==> src/rtl/tick_button_debounce_clk_divider.sv <==
// Free-running power-of-two divider: a 50 % duty slow level plus a one-cycle
// tick on the first clk of each slow high phase.
module clk_divider #(
    parameter int PWR_2 = 20
) (
    input  logic clk,
    input  logic reset,
    output logic sclk,
    output logic sclk_tick
);

    localparam logic [PWR_2-1:0] HALF = {1'b1, {(PWR_2-1){1'b0}}};

    logic [PWR_2-1:0] count;

    // NOTE: sequential state uses non-blocking assignments so every flop
    // samples pre-edge values regardless of process ordering.
    always_ff @(posedge clk) begin
        if (reset) count <= '0;
        else       count <= count + PWR_2'(1);
    end

    // Both outputs decode a flop directly, so a reset edge clears them too.
    assign sclk      = count[PWR_2-1];
    assign sclk_tick = (count == HALF);

endmodule

==> src/rtl/tick_button_debounce.sv <==
// Button front end: two-flop synchroniser, tick-sampled debounce window and
// press/release strobes, all on clk. The release strobe is called
// "released" because "release" is a reserved word in SystemVerilog.
module tick_button_debounce #(
    parameter int PWR_2    = 20,
    parameter int STABLE_N = 3
) (
    input  logic clk,
    input  logic reset,
    input  logic i,
    output logic sclk,
    output logic sclk_tick,
    output logic o,
    output logic press,
    output logic released
);

    logic [1:0]          sync;
    logic                synced;
    logic [STABLE_N-1:0] window;
    logic [STABLE_N-1:0] window_next;
    logic                o_prev;

    clk_divider #(.PWR_2(PWR_2)) u_clk_divider (
        .clk       (clk),
        .reset     (reset),
        .sclk      (sclk),
        .sclk_tick (sclk_tick)
    );

    always_ff @(posedge clk) begin
        if (reset) sync <= '0;
        else       sync <= {sync[0], i};
    end

    assign synced = sync[1];

    // The level decision looks at the window including the bit shifted in on
    // this same tick; the size cast keeps this legal for STABLE_N = 1.
    assign window_next = STABLE_N'({window, synced});

    always_ff @(posedge clk) begin
        if (reset) begin
            window <= '0;
            o      <= 1'b0;
        end else if (sclk_tick) begin
            window <= window_next;
            if (&window_next)      o <= 1'b1;
            else if (~|window_next) o <= 1'b0;
        end
    end

    // Clearing o_prev together with o means a reset never looks like a release.
    always_ff @(posedge clk) begin
        if (reset) o_prev <= 1'b0;
        else       o_prev <= o;
    end

    assign press    = o & ~o_prev;
    assign released = ~o & o_prev;

endmodule

==> config.mk <==
export PLATFORM = asap7
export DESIGN_NAME = tick_button_debounce
export DESIGN_NICKNAME = d
export VERILOG_FILES = /design/src/rtl/tick_button_debounce_clk_divider.sv /design/src/rtl/tick_button_debounce.sv
export SDC_FILE = /design/constraint.sdc
export NUM_CORES = 1
export LEC_CHECK = 0
export BUFFER_PORTS_ARGS = -buffer_cell BUFx2_ASAP7_75t_R
export CAP_MARGIN = 20
export CORE_UTILIZATION = 63
export CORNER = TC
export DETAILED_ROUTE_END_ITERATION = 16
export PLACE_DENSITY = 0.94
export SLEW_MARGIN = 20
export SYNTH_ARGS = -nofsm -noshare
export SYNTH_HDL_FRONTEND = slang
export SYNTH_SLANG_ARGS = --single-unit
==> constraint.sdc <==
# times in ps, capacitances in fF
create_clock -name clk -period 480 [get_ports clk]
set_clock_uncertainty 15 [all_clocks]
set_input_delay 144 -clock clk [delete_from_list [all_inputs] [get_ports clk]]
set_output_delay 144 -clock clk [all_outputs]
set_load 10 [all_outputs]
[Word level (Yosys, flattened, before mapping)]
Cells that the tools add are included.
Storage, ports and cells
  register bits after elaboration: 26
  word-level logic and storage cells: 17
Operators by class
  $add $sub $neg: 1
  eq/ne operators: 2
  mux-type cells: 2
  bitwise gates (word level): 4
  reduce and logical (&&, ||, !) cells: 3
Operator list (number)
  20-bit by 1-bit adder with 20-bit output (second input constant): 1
  20-bit == test (second input constant): 1
  3-bit AND reduction: 1
  3-bit OR reduction: 1
  1-bit bitwise AND: 2
  1-bit 2-to-1 mux: 2
  2-bit inequality test (second input constant): 1
  1-bit inverter: 2
  2-bit AND reduction: 1

[Longest topological paths before layout]
Gate-level depths: netlist of the first run.
  depth after elaboration: 3
  mapped depth: 6

[Cells and area by module]
From an unflattened synthesis of the first run, not the netlist that was laid out.
Unflattened totals
  cells, all modules: 113
  area, all modules: 16.402 µm²
By module, submodules not included
  clk_divider: instances 1, cells an instance 90, area an instance 13.151 µm², sequential area each 5.832 µm²
  tick_button_debounce: instances 1, cells an instance 23, area an instance 3.251 µm², sequential area each 1.750 µm²

[Worst setup path after synthesis of the first run]
No wires, ideal clock.
  kind: register to output
  start: register u_clk_divider.count[19]
  end: output sclk_tick
  arrival: 246.2 ps
  data required time: 321.0 ps
  setup slack: 74.8 ps
  cell stages (with the launch flop): 5
  cells stage by stage: DFFHQNx1 > INVx1 > AND5x1 > NAND2x1 > INVx1
Between the ends
  cells in the longest elaborated chain, start to end: 1
Ends and longest elaborated chain
  from (decl): line tick_button_debounce_clk_divider.sv:14  | logic [PWR_2-1:0] count;
  from (signal assigned): line tick_button_debounce_clk_divider.sv:20  | else count <= count + PWR_2'(1);
  20-bit == test: line tick_button_debounce_clk_divider.sv:25  | assign sclk_tick = (count == HALF);
  to (decl): line tick_button_debounce.sv:12  | output logic sclk_tick,
Every way passes these cells.

[Final worst setup path of the first run]
  start: register u_clk_divider.count[10]
  end: output sclk_tick
The elaborated chain is that of the path after synthesis.

==> reports/results.tsv, run 1 <==
stage	metric	value	unit
hold_path	worstHoldEndpoint	sync[1]	
timing	hold_viol	0	
global_routing	globalRouteOverflowTotal	0	
place	dp_hpwl	197	um
timing	final_max_slew_viol_count	0	
worst_setup_path	reg2reg_from	u_clk_divider.count[0]	
global_routing	grt_pass1_vias	1025	
clock_tree	post_cts_resized	0	
hold_path	holdPathStages	1	
floorplanning	start_util	64.5	%
worst_setup_path	cp_data_required_time	321	ps
worst_setup_path	reg2reg_depth	4	
synth	syn_inst	123	
worst_setup_path	slowest_stage	DFFHQNx1	
global_routing	track_usage	6.64	%
floorplanning	rows	19	
final_layout	final_core_util	70.3	%
floorplanning	num_io_pins	8	
place	port_buffers	7	
clock_tree	clk-insertion-delay-late	51	ps
clock_tree	cts_setup_buffers	0	
place	dp.cells	164	
worst_setup_path	path_max_fanout	5	
synth	synthArstFlopShare	0	%
place	routabilityCongestion	0.475	
worst_setup_path	cp-start-kind	flop	
worst_setup_path	path_class	flop to primary output	
final_layout	nNetsFinal	134	
synth	netlist-cell-type-count	31	
final_layout	drive_above_1_share	25.4	%
timing	worstMarginPinSlew	127	ps
floorplanning	core_area	26.6	um2
worst_setup_path	endpoint_kind	primary output	
timing	fmax	2200	MHz
detailed_routing	drtIter0Drc	53	
worst_setup_path	crit_arrival	295	ps
global_routing	grt_max_degree	20	
final_layout	area_growth	9.00	%
timing	post-route-period-util	94.6	%
power	p_per_area	5190	mW/mm2
synth	synth_fp_nets	126	
clock_tree	cts_buffers	3	
hold_path	hp-start	sync[0]	
synth	syn_area	17.2	um2
detailed_routing	ant_nets	0	
detailed_routing	drc	0	
worst_setup_path	critPathMaxStageDelay	76	ps
clock_tree	clkSinkCount	26	
timing	grt_setup_unrepaired	false	
global_routing	grt_pass1_wl	445	um
clock_tree	clk_pin_slew	46	ps
run_status	status	finished clean	
detailed_routing	via_per_inst	6.54	
worst_setup_path	rr_endpoint	u_clk_divider.count[16]	
clock_tree	cts_tree	done	
power	peakVddDrop	2.57	mV
power	leakagePower	15.9	nW
clock_tree	h-tree-depth	1	
detailed_routing	drtPass1Iterations	4	
synth	ys_seq_area_share	44.2	%
detailed_routing	route.vias.total	1098	
synth	synth_ff_type	DFFHQNx1	
worst_setup_path	r2r_slack	159	ps
detailed_routing	drt-wirelength-per-cell	1.54	um
timing	finalSetupViolCount	0	
final_layout	stdcell_count	168	
clock_tree	cts_root_buffer	BUFx2	
timing	whs	34.3	ps
floorplanning	die_h	7.22	um
hold_path	hp-class	flop to flop	
job	drv_cap	0	
synth	yosysWarnings	1	
timing	maxSlewHeadroom	60.4	%
timing	fin_setup_tns	0	ps
floorplanning	dieWidth	7.22	um
synth	yosys_register_bits	26	
synth	avgSynthCellArea	0.140	um2
detailed_routing	routed_wl	258	um
final_layout	num_antenna_cells	0	
clock_tree	hold_buffers	0	
timing	fin_crit	454	ps
floorplanning	die_area	52.1	um2
clock_tree	cts_buffer_depth	2	
worst_setup_path	critical_path.cell_chain	AND4x1 > AND5x1 > NAND2x1 > INVx1 > BUFx2	
-- final cells by class --
type / instances / area, um2
Fill cell: 129 / 7.89
Sequential cell: 26 / 7.58
Timing Repair Buffer: 7 / 0.510
Inverter: 12 / 0.525
Multi-Input combinational cell: 81 / 8.69
Clock inverter: 1 / 0.0729
Tap cell: 38 / 1.11
Clock buffer: 3 / 0.219
-- state kept, by name, indices dropped and copies added (netlist names) --
signal               count
o                        1
o_prev                   1
sync                     2
u_clk_divider.count     20
window                   2
-- placed cells by master, fill, tap and decap left out, drive strengths merged, types with 2 or more instances in the layout --
cell type and n:
XOR2 2, DFFHQN 26, AND4 4, OAI21 4, AND2 6, OR2 3, NOR2 6, OR4 5
NAND2 6, AND3 13, AND5 2, BUF 10, OR5 4, OR3 10, AOI211 4, INV 13
AO21 3, OA21 2
-- critical path, delay by kind of cell (launching register included) --
kind | cells | cell delay [ps]
and+or+nand+nor | 3 | 109
buffers and inverters | 2 | 58
DFF | 1 | 76
-- per-layer routing --
| layer | global-route usage [%] | up-vias | wire (um) |
|---|---|---|---|
| M3 | 13.8 | 46 | 136 |
| M1 | - | 455 | - |
| M7 | 0 | - | 0 |
| M6 | 0 | 0 | 0 |
| M5 | 1.59 | 0 | 7 |
| M2 | 14.9 | 592 | 98 |
| M4 | 1.97 | 5 | 17 |
-- report_power, final --
group          total [mW]  switching, mW  internal (mW)  leakage (nW)
logic             0.00455        0.00218        0.00236          9.93
registers          0.0655        0.00113         0.0644          5.72
clock network      0.0270         0.0195        0.00742         0.281
total              0.0970         0.0228         0.0742          15.9
-- cell families after synthesis --
| kind of cell | Yosys count | share of synthesized area [%] |
|---|---|---|
| XOR/XNOR | 3 | 2.80 |
| AND/OR/NAND/NOR | 60 | 33.6 |
| flip-flops | 26 | 44.2 |
| AO/OA/AOI/OAI | 18 | 14.3 |
| buffers and inverters | 16 | 5.18 |
-- worst max path at each step --
stage	from	end	slack, ps	depth (start not counted)
final	u_clk_divider.count[10]	sclk_tick	26	5
after global routing	u_clk_divider.count[10]	sclk_tick	16	5
after CTS	u_clk_divider.count[10]	sclk_tick	25	5
after detailed placement	u_clk_divider.count[10]	sclk_tick	91	5
after global placement	u_clk_divider.count[10]	sclk_tick	95	5
after floorplan	u_clk_divider.count[19]	sclk_tick	75	4
-- per-stage QoR --
step	power, mW	worst slack, ps	area, um2
final	0.0970	25.8	18.7
after global routing	0.0988	15.8	18.7
after CTS	0.0973	25.2	18.7
after detailed placement	0.0731	91.0	18.4
after global placement	0.0729	95.3	18.4
after floorplan	0.0725	74.8	17.2
-- Yosys cell counts (all sizes together), types with 3 or more instances --
cell type / n / area share (%)
AND3: 13 / 6.8
OR4: 5 / 3.0
OR2: 3 / 1.7
AND2: 6 / 3.1
BUF: 4 / 2.1
OAI21: 4 / 2.7
AO21: 3 / 1.5
AOI211: 4 / 4.1
OR5: 4 / 2.7
DFFHQN: 26 / 44
INV: 12 / 3.1
OR3: 10 / 5.4
AND4: 4 / 2.5
NAND2: 6 / 3.1
NOR2: 6 / 3.1
Note: power is estimated with default switching activity, not from simulation.
==> run 2: changes to the inputs <==
--- a/config.mk
+++ b/config.mk
@@ -7,10 +7,11 @@
 export LEC_CHECK = 0
 export BUFFER_PORTS_ARGS = -buffer_cell BUFx2_ASAP7_75t_R
 export CAP_MARGIN = 20
-export CORE_UTILIZATION = 63
+export CORE_UTILIZATION = 59
 export CORNER = TC
+export CTS_CLUSTER_DIAMETER = 30
 export DETAILED_ROUTE_END_ITERATION = 16
-export PLACE_DENSITY = 0.94
+export PLACE_DENSITY = 0.9
 export SLEW_MARGIN = 20
 export SYNTH_ARGS = -nofsm -noshare
 export SYNTH_HDL_FRONTEND = slang
==> constraint.sdc (replaced) <==
# times in ps, capacitances in fF
create_clock -name clk -period 510 [get_ports clk]
set_clock_uncertainty 15 [all_clocks]
set_input_delay 153 -clock clk [delete_from_list [all_inputs] [get_ports clk]]
set_output_delay 153 -clock clk [all_outputs]
set_load 10 [all_outputs]
==> reports/results.tsv, run 2 (synthesis gave the netlist of run 1 again) <==
stage	metric	value	unit
run_status	status	finished clean	
clock_tree	clk-insertion-delay-late	52	ps
final_layout	area_growth	9.00	%
worst_setup_path	cp_num_buf_inv	2	
power	comb_power_share	4.7	%
final_layout	final_area	18.7	um2
detailed_routing	routed_wl	264	um
final_layout	largest_registers	u_clk_divider.count x20, sync x2, window x2	
global_routing	grt_pass1_vias	1089	
worst_setup_path	cp-start-kind	flop	
clock_tree	clkSinkCount	26	
timing	fmax	2160	MHz
worst_setup_path	crit_arrival	294	ps
global_routing	globalRouteOverflowTotal	0	
job	drv_cap	0	
final_layout	layout_commonest_cell	DFFHQNx1	
clock_tree	cts_buffer_depth	2	
final_layout	num_antenna_cells	0	
timing	grt_setup_unrepaired	false	
timing	fin_setup_tns	0	ps
power	switching_share	23.8	%
clock_tree	cts_tree	done	
worst_setup_path	path_delay_family	simple AND/OR/NAND/NOR gates	
place	port_buffers	7	
floorplanning	die_h	7.39	um
worst_setup_path	critPathMaxStageDelay	86	ps
timing	maxSlewHeadroom	59.9	%
power	leakagePower	15.9	nW
floorplanning	core_area	27.4	um2
detailed_routing	ant_nets	0	
power	power_switching	0.0218	mW
hold_path	holdPathStages	1	
floorplanning	dieWidth	7.39	um
clock_tree	h-tree-depth	1	
clock_tree	hold_buffers	0	
detailed_routing	dr_wl_m3	139	um
detailed_routing	via_per_inst	6.93	
final_layout	nNetsFinal	134	
timing	post-route-period-util	90.7	%
final_layout	top_register	u_clk_divider.count	
final_layout	final_core_util	68.2	%
worst_setup_path	r2r_slack	184	ps
global_routing	track_usage	6.48	%
global_routing	use_m3	13.4	%
final_layout	largest_register_ff_count	20	
floorplanning	num_io_pins	8	
detailed_routing	drc	0	
clock_tree	post_cts_resized	0	
worst_setup_path	rr_endpoint	u_clk_divider.count[16]	
floorplanning	start_util	62.6	%
detailed_routing	drtIter0Drc	35	
hold_path	hp-class	flop to flop	
global_routing	use_m4	1.92	%
power	seqPwrFrac	67.3	%
worst_setup_path	endpoint_kind	primary output	
global_routing	grt_use_m2	14.0	%
place	dp.cells	164	
clock_tree	cts_buffers	3	
timing	fin_crit	462	ps
detailed_routing	drt-wirelength-per-cell	1.57	um
floorplanning	die_area	54.7	um2
power	power.internal	0.0698	mW
worst_setup_path	cp_data_required_time	342	ps
timing	hold_viol	0	
clock_tree	clk_pin_slew	45	ps
detailed_routing	route.vias.total	1165	
hold_path	hp-start	sync[0]	
worst_setup_path	reg2reg_depth	4	
power	p_per_area	4900	mW/mm2
place	routabilityCongestion	0.468	
power	finalPower	0.0917	mW
hold_path	worstHoldEndpoint	sync[1]	
final_layout	fillCellCount	148	
worst_setup_path	path_max_fanout	9	
global_routing	busiest_layer	M2	
power	peakVddDrop	2.69	mV
timing	whs	33.5	ps
place	dp_hpwl	193	um
place	placed_area	18.4	um2
timing	layout_setup_ws	47.6	ps
final_layout	stdcell_count	168	
worst_setup_path	path_class	flop to primary output	
final_layout	final_cell_mix	26 x DFFHQNx1, 12 x INVx1, 11 x AND3x1, 10 x BUFx2, 8 x OR3x1	
timing	worstMarginPinSlew	128	ps
power	clockPowerShare	28.0	%
clock_tree	cts_setup_buffers	0	
detailed_routing	drtPass1Iterations	2	
worst_setup_path	critical_path.cell_chain	AND4x1 > AND3x1 > NAND2x1 > INVx1 > BUFx2	
worst_setup_path	reg2reg_from	u_clk_divider.count[0]	
place	dp_slack	114	ps
global_routing	grt_max_degree	20	
floorplanning	rows	19	
global_routing	grt_pass1_wl	437	um
worst_setup_path	slowest_stage	DFFHQNx1	
timing	finalSetupViolCount	0	
detailed_routing	m4WireLength	17	um
clock_tree	cts_root_buffer	BUFx2	
detailed_routing	m2_length	99	um
timing	final_max_slew_viol_count	0	
final_layout	drive_above_1_share	25.4	%
run 2: worst reg2reg max path: stages (launching register included):
cell and delay (ps):
DFFHQNx1 80, OR5x1 84, OR3x2 58, OR4x1 46
AO33x2 44
run 2: how the worst max path moves through the flow:
stage | to | from | slack [ps] | depth (start not counted)
finish | sclk_tick | u_clk_divider.count[11] | 48 | 5
global route | sclk_tick | u_clk_divider.count[11] | 36 | 5
CTS | sclk_tick | u_clk_divider.count[11] | 48 | 5
detailed placement | sclk_tick | u_clk_divider.count[10] | 114 | 5
global placement | sclk_tick | u_clk_divider.count[10] | 117 | 5
floorplan | sclk_tick | u_clk_divider.count[19] | 96 | 4
run 2: area by class of cell:
cell class | count | area (um2) | area share, %
clock inverters | 1 | 0.0729 | 0.390
clock buffers | 3 | 0.219 | 1.17
repair buffers | 7 | 0.510 | 2.73
multi-input cells | 81 | 8.69 | 46.5
inverters | 12 | 0.525 | 2.81
well taps | 38 | 1.11 | 5.92
flip-flops and latches | 26 | 7.58 | 40.5
run 2: metal layers:
layer	vias up	share of wire (%)
M7	-	0
M4	10	6.4
M3	61	53
M6	0	0
M5	0	2.7
M1	455	-
M2	639	38
run 2: power by group through the flow:
stage          Combinational (mW)  Sequential (mW)  Clock [mW]
2_1_floorplan             0.00394           0.0643           0
5_1_grt                   0.00452           0.0617      0.0275
3_3_place_gp              0.00422           0.0645           0
4_1_cts                   0.00431           0.0617      0.0259
6_report                  0.00428           0.0617      0.0257
3_5_place_dp              0.00432           0.0645           0
==> run 3: changes to the inputs <==
--- a/config.mk
+++ b/config.mk
@@ -5,9 +5,9 @@
 export SDC_FILE = /design/constraint.sdc
 export NUM_CORES = 1
 export LEC_CHECK = 0
+export ABC_AREA = 1
 export BUFFER_PORTS_ARGS = -buffer_cell BUFx2_ASAP7_75t_R
-export CAP_MARGIN = 20
-export CORE_UTILIZATION = 59
+export CORE_UTILIZATION = 60
 export CORNER = TC
 export CTS_CLUSTER_DIAMETER = 30
 export DETAILED_ROUTE_END_ITERATION = 16
==> reports/results.tsv, run 3 <==
stage	metric	value	unit
final_layout	area_growth	8.83	%
synth	netlist-cell-type-count	24	
hold_path	holdPathStages	1	
synth	avgSynthCellArea	0.124	um2
run_status	status	finished clean	
floorplanning	die_h	7.82	um
clock_tree	cts_root_buffer	BUFx2	
detailed_routing	m4WireLength	18	um
clock_tree	clk-insertion-delay-late	50	ps
timing	maxSlewHeadroom	75.6	%
detailed_routing	dr_wl_m3	144	um
floorplanning	die_area	61.1	um2
hold_path	hp-class	flop to flop	
timing	fin_setup_tns	0	ps
final_layout	fillCellCount	179	
detailed_routing	drtIter0Drc	28	
synth	syn_inst	164	
power	leakagePower	18.7	nW
timing	layout_setup_ws	76.4	ps
place	dp.cells	211	
timing	whs	33.1	ps
power	peakVddDrop	3.34	mV
clock_tree	clkSinkCount	26	
place	dp_slack	137	ps
worst_setup_path	endpoint_kind	primary output	
final_layout	largest_registers	u_clk_divider.count x20, sync x2, window x2	
synth	ys_top_cells_by_area	DFFHQNx1 37%, NAND2x1 13%, NOR2x1 9.9%, AND3x1 5.6%, AOI21x1 4.0%	
place	port_buffers	7	
detailed_routing	routed_wl	278	um
job	drv_cap	0	
clock_tree	hold_buffers	0	
synth	ys_seq_area_share	37.3	%
clock_tree	cts_setup_buffers	0	
timing	fin_crit	434	ps
place	dp_hpwl	221	um
detailed_routing	ant_nets	0	
timing	post-route-period-util	85.0	%
worst_setup_path	cp_data_required_time	342	ps
timing	final_max_slew_viol_count	0	
clock_tree	h-tree-depth	1	
floorplanning	dieWidth	7.82	um
synth	yosys.area.top_type	DFFHQNx1	
final_layout	drive_above_1_share	20.9	%
clock_tree	cts_buffer_depth	2	
final_layout	num_antenna_cells	0	
floorplanning	core_area	32.8	um2
synth	synthArstFlopShare	0	%
synth	synth_fp_nets	167	
worst_setup_path	crit_arrival	266	ps
synth	synthTopCellsByCount	30 x NAND2x1, 26 x DFFHQNx1, 23 x NOR2x1	
final_layout	top_register	u_clk_divider.count	
floorplanning	num_io_pins	8	
final_layout	layout_commonest_cell	NAND2x1	
final_layout	largest_register_ff_count	20	
detailed_routing	via_per_inst	5.89	
global_routing	globalRouteOverflowTotal	0	
detailed_routing	drtPass1Iterations	2	
floorplanning	rows	21	
place	routabilityCongestion	0.468	
synth	yosysWarnings	1	
timing	hold_viol	0	
global_routing	track_usage	6.41	%
synth	syn_area	20.3	um2
global_routing	grt_pass1_vias	1236	
clock_tree	post_cts_resized	0	
detailed_routing	drc	0	
clock_tree	clk_pin_slew	40	ps
worst_setup_path	path_class	flop to primary output	
worst_setup_path	reg2reg_depth	7	
detailed_routing	drt-wirelength-per-cell	1.30	um
final_layout	stdcell_count	214	
clock_tree	cts_tree	done	
timing	finalSetupViolCount	0	
power	p_per_area	4050	mW/mm2
worst_setup_path	path_max_fanout	6	
final_layout	final_cell_mix	30 x NAND2x1, 26 x DFFHQNx1, 23 x NOR2x1, 16 x INVx1, 13 x AND3x1	
global_routing	grt_max_degree	19	
timing	worstMarginPinSlew	77.9	ps
global_routing	grt_pass1_wl	500	um
timing	fmax	2310	MHz
final_layout	nNetsFinal	177	
final_layout	final_core_util	67.5	%
synth	synth.most_common_cell	NAND2x1	
floorplanning	start_util	62.0	%
clock_tree	cts_buffers	3	
synth	yosys_register_bits	26	
detailed_routing	route.vias.total	1261	
detailed_routing	m2_length	110	um
timing	grt_setup_unrepaired	false	
synth	synth_ff_type	DFFHQNx1	
worst_setup_path	cp-start-kind	flop	
synth	yosys.area.top_type_share	37.3	%
[run 3: changes by cell type after synthesis, moves of 4 or more]
| cell | delta |
|---|---|
| NAND2x1 | +24 |
| NOR2x1 | +17 |
| NOR2x2 | +4 |
| OR4x1 | -4 |
| OR3x1 | -4 |
| OR5x1 | -4 |
| AOI21x1 | +6 |
| NAND3x1 | +4 |
| INVx1 | +4 |
[run 3: cell families (layout without fill, tap and decap cells)]
group / Yosys count / count (layout) / share of synthesized area (%)
buf+inv: 22 / 30 / 5.60
compound gates: 23 / 23 / 12.6
flops: 26 / 26 / 37.3
simple gates: 93 / 93 / 44.5
[run 3: critical path, cell delays in order (launching register included)]
cell and delay [ps]:
DFFHQNx1 79, NAND2x1 25, NOR2x1 19, NAND3x1 22
NOR2x1 25, BUFx2 44
[run 3: final cells by class]
cell class	count	area, um2	area share (%)
multi-input cells	116	11.6	52.4
flip-flops and latches	26	7.58	34.3
well taps	42	1.22	5.54
inverters	20	0.977	4.42
repair buffers	7	0.510	2.31
clock buffers	3	0.219	0.989
[run 3: power breakdown]
group	leakage, nW	internal, mW	switching [mW]
clock network	0.205	0.00619	0.0169
logic	12.8	0.00199	0.00302
registers	5.72	0.0604	0.000926
[run 3: worst paths after layout]
path	startpoint	endpoint	slack (ps)
worst max-delay path	u_clk_divider.count[8]	sclk_tick	76
worst min register to register	sync[0]	sync[1]	33
worst min-delay path	sync[0]	sync[1]	33
worst max register to register	u_clk_divider.count[3]	u_clk_divider.count[12]	246
[run 3: per-stage QoR]
stage	power (mW)	cell area, um2
final	0.0894	22.1
after global routing	0.0922	22.1
after CTS	0.0902	22.1
after detailed placement	0.0692	21.9
after global placement	0.0691	21.9
after floorplan	0.0687	20.3
[run 3: routing by layer]
layer	up-vias	GRT usage (%)	share of wire (%)
M1	535	-	-
M2	675	13.7	40
M3	44	13.5	52
M4	7	1.88	6.5
M5	0	2.16	1.8
M6	0	0	0
M7	-	0	0
